### config.mk
export PLATFORM = asap7
export DESIGN_NAME = fetch_unit
export DESIGN_NICKNAME = d
export VERILOG_FILES = /design/src/rtl/fetch_unit.sv
export SDC_FILE = /design/constraint.sdc
export NUM_CORES = 1
export LEC_CHECK = 0
export BUFFER_PORTS_ARGS = -buffer_cell BUFx2_ASAP7_75t_R
export CORE_MARGIN = 1
export CORE_UTILIZATION = 61
export CORNER = WC
export DETAILED_ROUTE_END_ITERATION = 7
export GPL_TIMING_DRIVEN = 0
export PLACE_DENSITY_LB_ADDON = 0.2
export SYNTH_ARGS = -nofsm -noshare
export SYNTH_HDL_FRONTEND = slang
export SYNTH_SLANG_ARGS = --single-unit
### constraint.sdc
# times in ps, capacitances in fF
create_clock -name clk -period 1270 [get_ports clk]
set_input_delay 127 -clock clk [delete_from_list [all_inputs] [get_ports clk]]
set_output_delay 127 -clock clk [all_outputs]
set_load 5 [all_outputs]
### src/rtl/fetch_unit.sv
// fetch_unit: PC sequencing and instruction fetch for the MIPS core.
// Fetches one instruction at a time over a ready handshake, holds it
// for decode/execute, then selects the next PC from the jump and branch
// controls.
//
// Ports:
//   clk, reset        clock; synchronous active-high reset
//   imem_addr/req     fetch request (address = pc), raised in S_FETCH
//   imem_ready/rdata  fetch response, sampled only in S_FETCH
//   instr/instr_valid registered instruction, valid in S_EXEC
//   pc, pcplus4       address of instr and its sequential successor
//   branch/jump/zero  next-PC controls, sampled only in S_EXEC
//   stall             holds the current instruction in S_EXEC
//   instret           retired-instruction counter
module fetch_unit #(
    parameter logic [31:0] RESET_PC = 32'h0000_0000
) (
    input  logic        clk,
    input  logic        reset,
    output logic [31:0] imem_addr,
    output logic        imem_req,
    input  logic        imem_ready,
    input  logic [31:0] imem_rdata,
    output logic [31:0] instr,
    output logic        instr_valid,
    output logic [31:0] pc,
    output logic [31:0] pcplus4,
    input  logic        branch,
    input  logic        jump,
    input  logic        zero,
    input  logic        stall,
    output logic [31:0] instret
);

    typedef enum logic [1:0] {
        S_RESET,
        S_FETCH,
        S_EXEC
    } state_t;

    state_t      r_state;
    state_t      w_state_nxt;
    logic [31:0] r_pc;
    logic [31:0] r_instr;
    logic [31:0] r_instret;
    logic [31:0] w_pcplus4;
    logic [31:0] w_br_off;
    logic [31:0] w_br_tgt;
    logic [31:0] w_jmp_tgt;
    logic [31:0] w_next_pc;
    logic        w_take;
    logic        w_retire;

    assign w_pcplus4 = r_pc + 32'd4;
    assign w_br_off  = {{14{r_instr[15]}}, r_instr[15:0], 2'b00};
    assign w_br_tgt  = w_pcplus4 + w_br_off;
    assign w_jmp_tgt = {w_pcplus4[31:28], r_instr[25:0], 2'b00};

    // Jump wins over a taken branch.
    always_comb begin
        w_next_pc = w_pcplus4;
        if (jump) begin
            w_next_pc = w_jmp_tgt;
        end else if (branch && zero) begin
            w_next_pc = w_br_tgt;
        end
    end

    always_comb begin
        w_state_nxt = r_state;
        imem_req    = 1'b0;
        instr_valid = 1'b0;
        w_take      = 1'b0;
        w_retire    = 1'b0;
        unique case (r_state)
            S_RESET: begin
                w_state_nxt = S_FETCH;
            end
            S_FETCH: begin
                imem_req = 1'b1;
                if (imem_ready) begin
                    w_take      = 1'b1;
                    w_state_nxt = S_EXEC;
                end
            end
            S_EXEC: begin
                instr_valid = 1'b1;
                if (!stall) begin
                    w_retire    = 1'b1;
                    w_state_nxt = S_FETCH;
                end
            end
            default: begin
                w_state_nxt = S_RESET;
            end
        endcase
    end

    always_ff @(posedge clk) begin
        if (reset) begin
            r_state   <= S_RESET;
            r_pc      <= RESET_PC;
            r_instr   <= 32'd0;
            r_instret <= 32'd0;
        end else begin
            r_state <= w_state_nxt;
            if (w_take) begin
                r_instr <= imem_rdata;
            end
            if (w_retire) begin
                r_pc      <= w_next_pc;
                r_instret <= r_instret + 32'd1;
            end
        end
    end

    assign imem_addr = r_pc;
    assign instr     = r_instr;
    assign pc        = r_pc;
    assign pcplus4   = w_pcplus4;
    assign instret   = r_instret;

endmodule

## Word-level counts from Yosys, hierarchy flattened

Index checks and enable logic that the tools add are counted.

- Input bits: 39
- Bits in registers: 98

- Add/sub/neg operators: 3
- Reductions and logical operators: 3
- Mux-type cells: 11
- Equal/unequal tests: 4

Operators by type and width:

| kind | number |
|---|---|
| $mux 32 | 2 |
| $add 32x1->32 const B | 1 |
| $add 32x3->32 const B | 1 |
| $add 32x32->32 | 1 |
| $mux 1 | 6 |
| $pmux 2 s3 | 1 |
| $mux 2 | 2 |
| $ne 2x2->1 const B | 2 |
| $eq 2x1->1 const B | 1 |
| $eq 2x2->1 const B | 1 |
| $logic_not 2->1 | 1 |
| $reduce_and 2->1 | 1 |
| $logic_and 1x1->1 | 1 |

## Logic depth before layout (Yosys ltp)

- Depth after elaboration: 4
- Mapped depth: 16
- Depth with buffers taken out: 14

## Least setup slack after synthesis

OpenSTA, ideal clock, no wires.

- Path type: flip-flop to flip-flop
- From: register r_pc[2] (netlist: imem_addr[2])
- To: register r_pc[25] (netlist: imem_addr[25])
- Required time: 1261.5 ps
- Setup time: 8.5 ps
- Path buffers: 3
- Arrival: 826.0 ps
- Setup slack: 435.5 ps
- Cell stages (with the launch flop): 16
- Cells stage by stage: DFFHQNx1 > BUFx3 > OR5x1 > OR3x1 > BUFx6f > OR3x1 > XNOR2x2 > INVx1 > OR4x1 > OA21x2 > NOR2x1 > AO21x1 > XNOR2x2 > AO21x1 > OA211x2 > BUFx2

- Word-level cells in the longest chain between the ends: 4

RTL lines:

| what | RTL line | text |
|---|---|---|
| start: declaration | 43 | `logic [31:0] r_pc;` |
| start signal: assignment | 111 | `r_pc <= w_next_pc;` |
| $add 32x3->32 | 54 | `assign w_pcplus4 = r_pc + 32'd4;` |
| net pcplus4[19] | 27 | `output logic [31:0] pcplus4,` |
| $add 32x32->32 | 56 | `assign w_br_tgt = w_pcplus4 + w_br_off;` |
| $mux 32 | 64 | `end else if (branch && zero) begin` |
| $mux 32 | 62 | `if (jump) begin` |

The timed path passes the listed nets, and every way through them passes these cells.
A chain may end at the register's enable or synchronous reset.

## Worst setup path after layout

- From: register r_pc[2] (netlist: imem_addr[2])
- To: output port pcplus4[31]

- Word-level cells in the longest chain between the ends: 1

RTL lines:

| what | RTL line |
|---|---|
| $add 32x3->32 | 54 |
| end: declaration | 27 |

No other way between the ends.

==> metrics.csv <==
stage;metric;value;unit
place;Detail Placement HPWL;2370;um
clock_network;clock sink total;96;
timing;final worst path period share;73.6;%
yosys;Compound-Gate Fraction of Synth Area;25.6;%
timing;Final Max Tran Viols;0;
drt;routed vias/inst;7.57;
final_layout;ratio of cells with drive above 1 in the final layout;50.6;%
timing;min cycle time layout;934;ps
final_layout;filler instances;1159;
drt;DR WL/cell;2.21;um
clock_network;CTS buffer count;9;
timing;TNS Setup;0;ps
yosys;cell area after synthesis;122;um^2
setup_path;r2r setup slk;425;ps
timing;final setup vio count;0;
floorplan;core area;198;um^2
clock_network;root buffer cell;BUFx4;
timing;Peak Freq;1070;MHz
setup_path;Max FO, Critical Path;10;
timing;Fin Clk Skew;10.0;ps
run;Max-Cap Viols;0;
floorplan;Top-Level Pins;201;
power_and_ir_drop;clock power share;25.3;%
power_and_ir_drop;switching share of power;34.4;%
clock_network;Worst-Skew Late Latency;104;ps
setup_path;Crit. End Element;output pin;
setup_path;Critical Path Source;imem_addr[2];
run_status;status;finished, final reports clean;
drt;# DRC;0;
setup_path;reg2reg end;imem_addr[20];
global_routing;global-route wire length before repair;4680;um
power_and_ir_drop;Net Sw Power;0.0583;mW
drt;drt total wl;3060;um
yosys;Mean Syn Cell Area;0.115;um^2
global_routing;total gr overflow;0;
yosys;Cell variety after synth;44;
drt;ANT nets after route;0;
yosys;post-synthesis simple-gate area fraction;26.0;%
clock_network;Resized Gates After CTS;0;
clock_network;# hold bufs at CTS;0;
floorplan;initial core utilization;61.8;%
worst_hold_path;class of the worst hold path;input pin to register;
setup_path;r2r worst-path depth;15;
setup_path;worst setup path end;pcplus4[31];
clock_network;Clock transition at path regs;51;ps
power_and_ir_drop;P_leak;2120;nW
floorplan;Die Y;16.2;um
power_and_ir_drop;cell-internal power;0.109;mW
global_routing;Total Routing Usage GR;13.8;%
setup_path;critical path arrival;807;ps
setup_path;Data required, critical path;1143;ps
final_layout;Area growth syn-to-layout;16.3;%
floorplan;die area;261;um^2
yosys;adder-cell share of the synthesized area;0.977;%
timing;unrepaired setup endpoints after global routing;false;
power_and_ir_drop;pwr/cell area;1190;nW/um^2
clock_network;clock tree buffer depth;2;
drt;vias;10500;
timing;Least-Margin Pin Slew;153;ps
clock_network;post-CTS setup buffer count;0;
setup_path;RR Startpoint;imem_addr[2];
floorplan;die width;16.2;um
clock_network;TritonCTS clock tree;built;
global_routing;pin count of the biggest net entering global routing;20;
power_and_ir_drop;sequential share of power;44.9;%
drt;First-pass DRT Iterations;4;
timing;Slew HR;52.3;%
final_layout;Ant. Diodes;0;
setup_path;Startpoint Class;register;
place;GP Congestion;0.599;
final_layout;Final #Nets;1317;
power_and_ir_drop;Worst VDD drop;0.837;mV
power_and_ir_drop;Logic pwr share;29.8;%
clock_network;H-tree depth;3;
yosys;Seq/Total Area, Yosys;22.9;%
power_and_ir_drop;Pwr Total;0.169;mW
floorplan;Row Count;52;
yosys;post-synthesis xor/xnor area fraction;10.8;%
setup_path;Setup Crit Path Kind;register to output pin;
timing;Fin. Hold Viols;0;
global_routing;vias in the first global route;9357;
yosys;#FFs+latches synth;96;
place;I/O Buffers;194;
yosys;largest family of logic cells by synthesized area;simple AND/OR/NAND/NOR gates;
yosys;Post-Syn Instances;1066;
drt;drt initial violations;278;
yosys;YS warnings;1;
==> synthesized netlist by cell type, drive strengths merged <==
| master | instances | share of area (%) |
|---|---|---|
| AND2 | 49 | 3.5 |
| AND3 | 39 | 2.8 |
| AND4 | 8 | 0.67 |
| AND5 | 6 | 0.57 |
| AO21 | 64 | 4.6 |
| AO211 | 6 | 1.1 |
| AO22 | 2 | 0.21 |
| AO221 | 19 | 2.3 |
| AO222 | 2 | 0.29 |
| AO31 | 2 | 0.38 |
| AO32 | 7 | 0.67 |
| AO33 | 1 | 0.12 |
| AOI21 | 10 | 0.95 |
| AOI211 | 7 | 1.0 |
| AOI22 | 4 | 0.48 |
| AOI221 | 1 | 0.17 |
| BUF | 149 | 9.2 |
| DFFHQN | 96 | 23 |
| FA | 2 | 0.33 |
| INV | 128 | 4.6 |
| MAJ | 6 | 0.64 |
| NAND2 | 75 | 5.4 |
| NAND3 | 6 | 0.79 |
| NOR2 | 23 | 1.6 |
| NOR3 | 6 | 0.89 |
| OA21 | 41 | 3.4 |
| OA211 | 63 | 6.0 |
| OA22 | 2 | 0.24 |
| OA31 | 8 | 1.4 |
| OAI21 | 22 | 2.1 |
| OAI22 | 1 | 0.12 |
| OR2 | 28 | 2.0 |
| OR3 | 62 | 4.4 |
| OR4 | 26 | 2.2 |
| OR5 | 12 | 1.1 |
| TIELO | 1 | 0.036 |
| XNOR2 | 75 | 9.9 |
| XOR2 | 7 | 0.92 |
==> final cells by class <==
type	count	area [um^2]	share of cell area (%)
Clock inverter	7	1.60	1.13
Timing Repair Buffer	194	14.1	9.94
Buffer	149	11.3	7.92
Inverter	128	5.63	3.95
Clock buffer	9	0.919	0.645
Sequential cell	96	28.0	19.7
Tap cell	104	3.03	2.13
Multi-Input combinational cell	692	77.4	54.4
Tie cell	6	0.262	0.184
==> worst min path at each step <==
stage	depth (start not counted)	start	endpoint	slack, ps
floorplan	2	imem_addr[31]	imem_addr[31]	95
global placement	2	imem_addr[31]	imem_addr[31]	100
detailed placement	2	imem_addr[31]	imem_addr[31]	100
CTS	3	reset	imem_addr[31]	69
global route	3	reset	imem_addr[31]	66
finish	3	reset	imem_addr[31]	70
==> cells in the final DEF (no fill, tap or decap), types with 12 or more instances in the layout <==
master    count
OR4x1        26
DFFHQNx1     96
BUFx2       335
OR2x2        28
OR5x1        12
AND2x2       49
AND3x1       39
OA21x2       41
AO21x1       64
AO221x1      19
OR3x1        62
OAI21x1      22
INVx1       126
XNOR2x2      71
NOR2x1       23
NAND2x1      75
OA211x2      63
==> per-layer routing <==
metal  track usage (%)  vias to the layer above  routed length, um
M7                   0                        -                  0
M6                   0                        0                  0
M5                3.85                        0                132
M4                4.60                      144                423
M3                27.8                      840               1470
M2                30.9                     5514               1030
M1                   -                     3987                  -
==> registers in the layout, summed over array words and instances (netlist names) <==
signal / count
instr: 32
instret: 32
imem_addr: 30
r_state: 2
==> critical path, stage by stage (launching register included) <==
cell and delay (ps):
DFFHQNx1 96, BUFx3 50, OR5x1 89, OR3x1 60, BUFx6f 37, OR3x1 78
OR4x1 85, OR3x1 69, OR2x2 49, XNOR2x2 47, BUFx2 43
==> stage by stage <==
step / cells / hold slack [ps] / worst slack [ps] / utilization (%) / area, um^2
3_5_place_dp: 1369 / 99.6 / 434 / 70.6 / 140
2_1_floorplan: 1071 / 94.7 / 436 / - / 123
3_3_place_gp: 1369 / 99.9 / 441 / 70.6 / 140
5_1_grt: 1385 / 65.9 / 308 / 71.9 / 142
4_1_cts: 1385 / 68.6 / 334 / 71.9 / 142
6_report: 1385 / 70.1 / 336 / 71.9 / 142
==> power by group through the flow <==
stage | Combinational [mW] | Clock (mW) | Sequential [mW]
2_1_floorplan | 0.0398 | 0 | 0.0788
3_3_place_gp | 0.0497 | 0 | 0.0791
3_5_place_dp | 0.0501 | 0 | 0.0791
4_1_cts | 0.0502 | 0.0430 | 0.0760
5_1_grt | 0.0522 | 0.0453 | 0.0762
6_report | 0.0504 | 0.0428 | 0.0760
==> logic make-up after synthesis <==
kind of cell | after synthesis
and+or+nand+nor | 340
adders and majority gates | 8
other | 1
DFF | 96
xor gates and xnor gates | 82
AOI/OAI and AO/OA | 262
buffers and inverters | 277
Note: power is estimated with default switching activity, not from simulation.
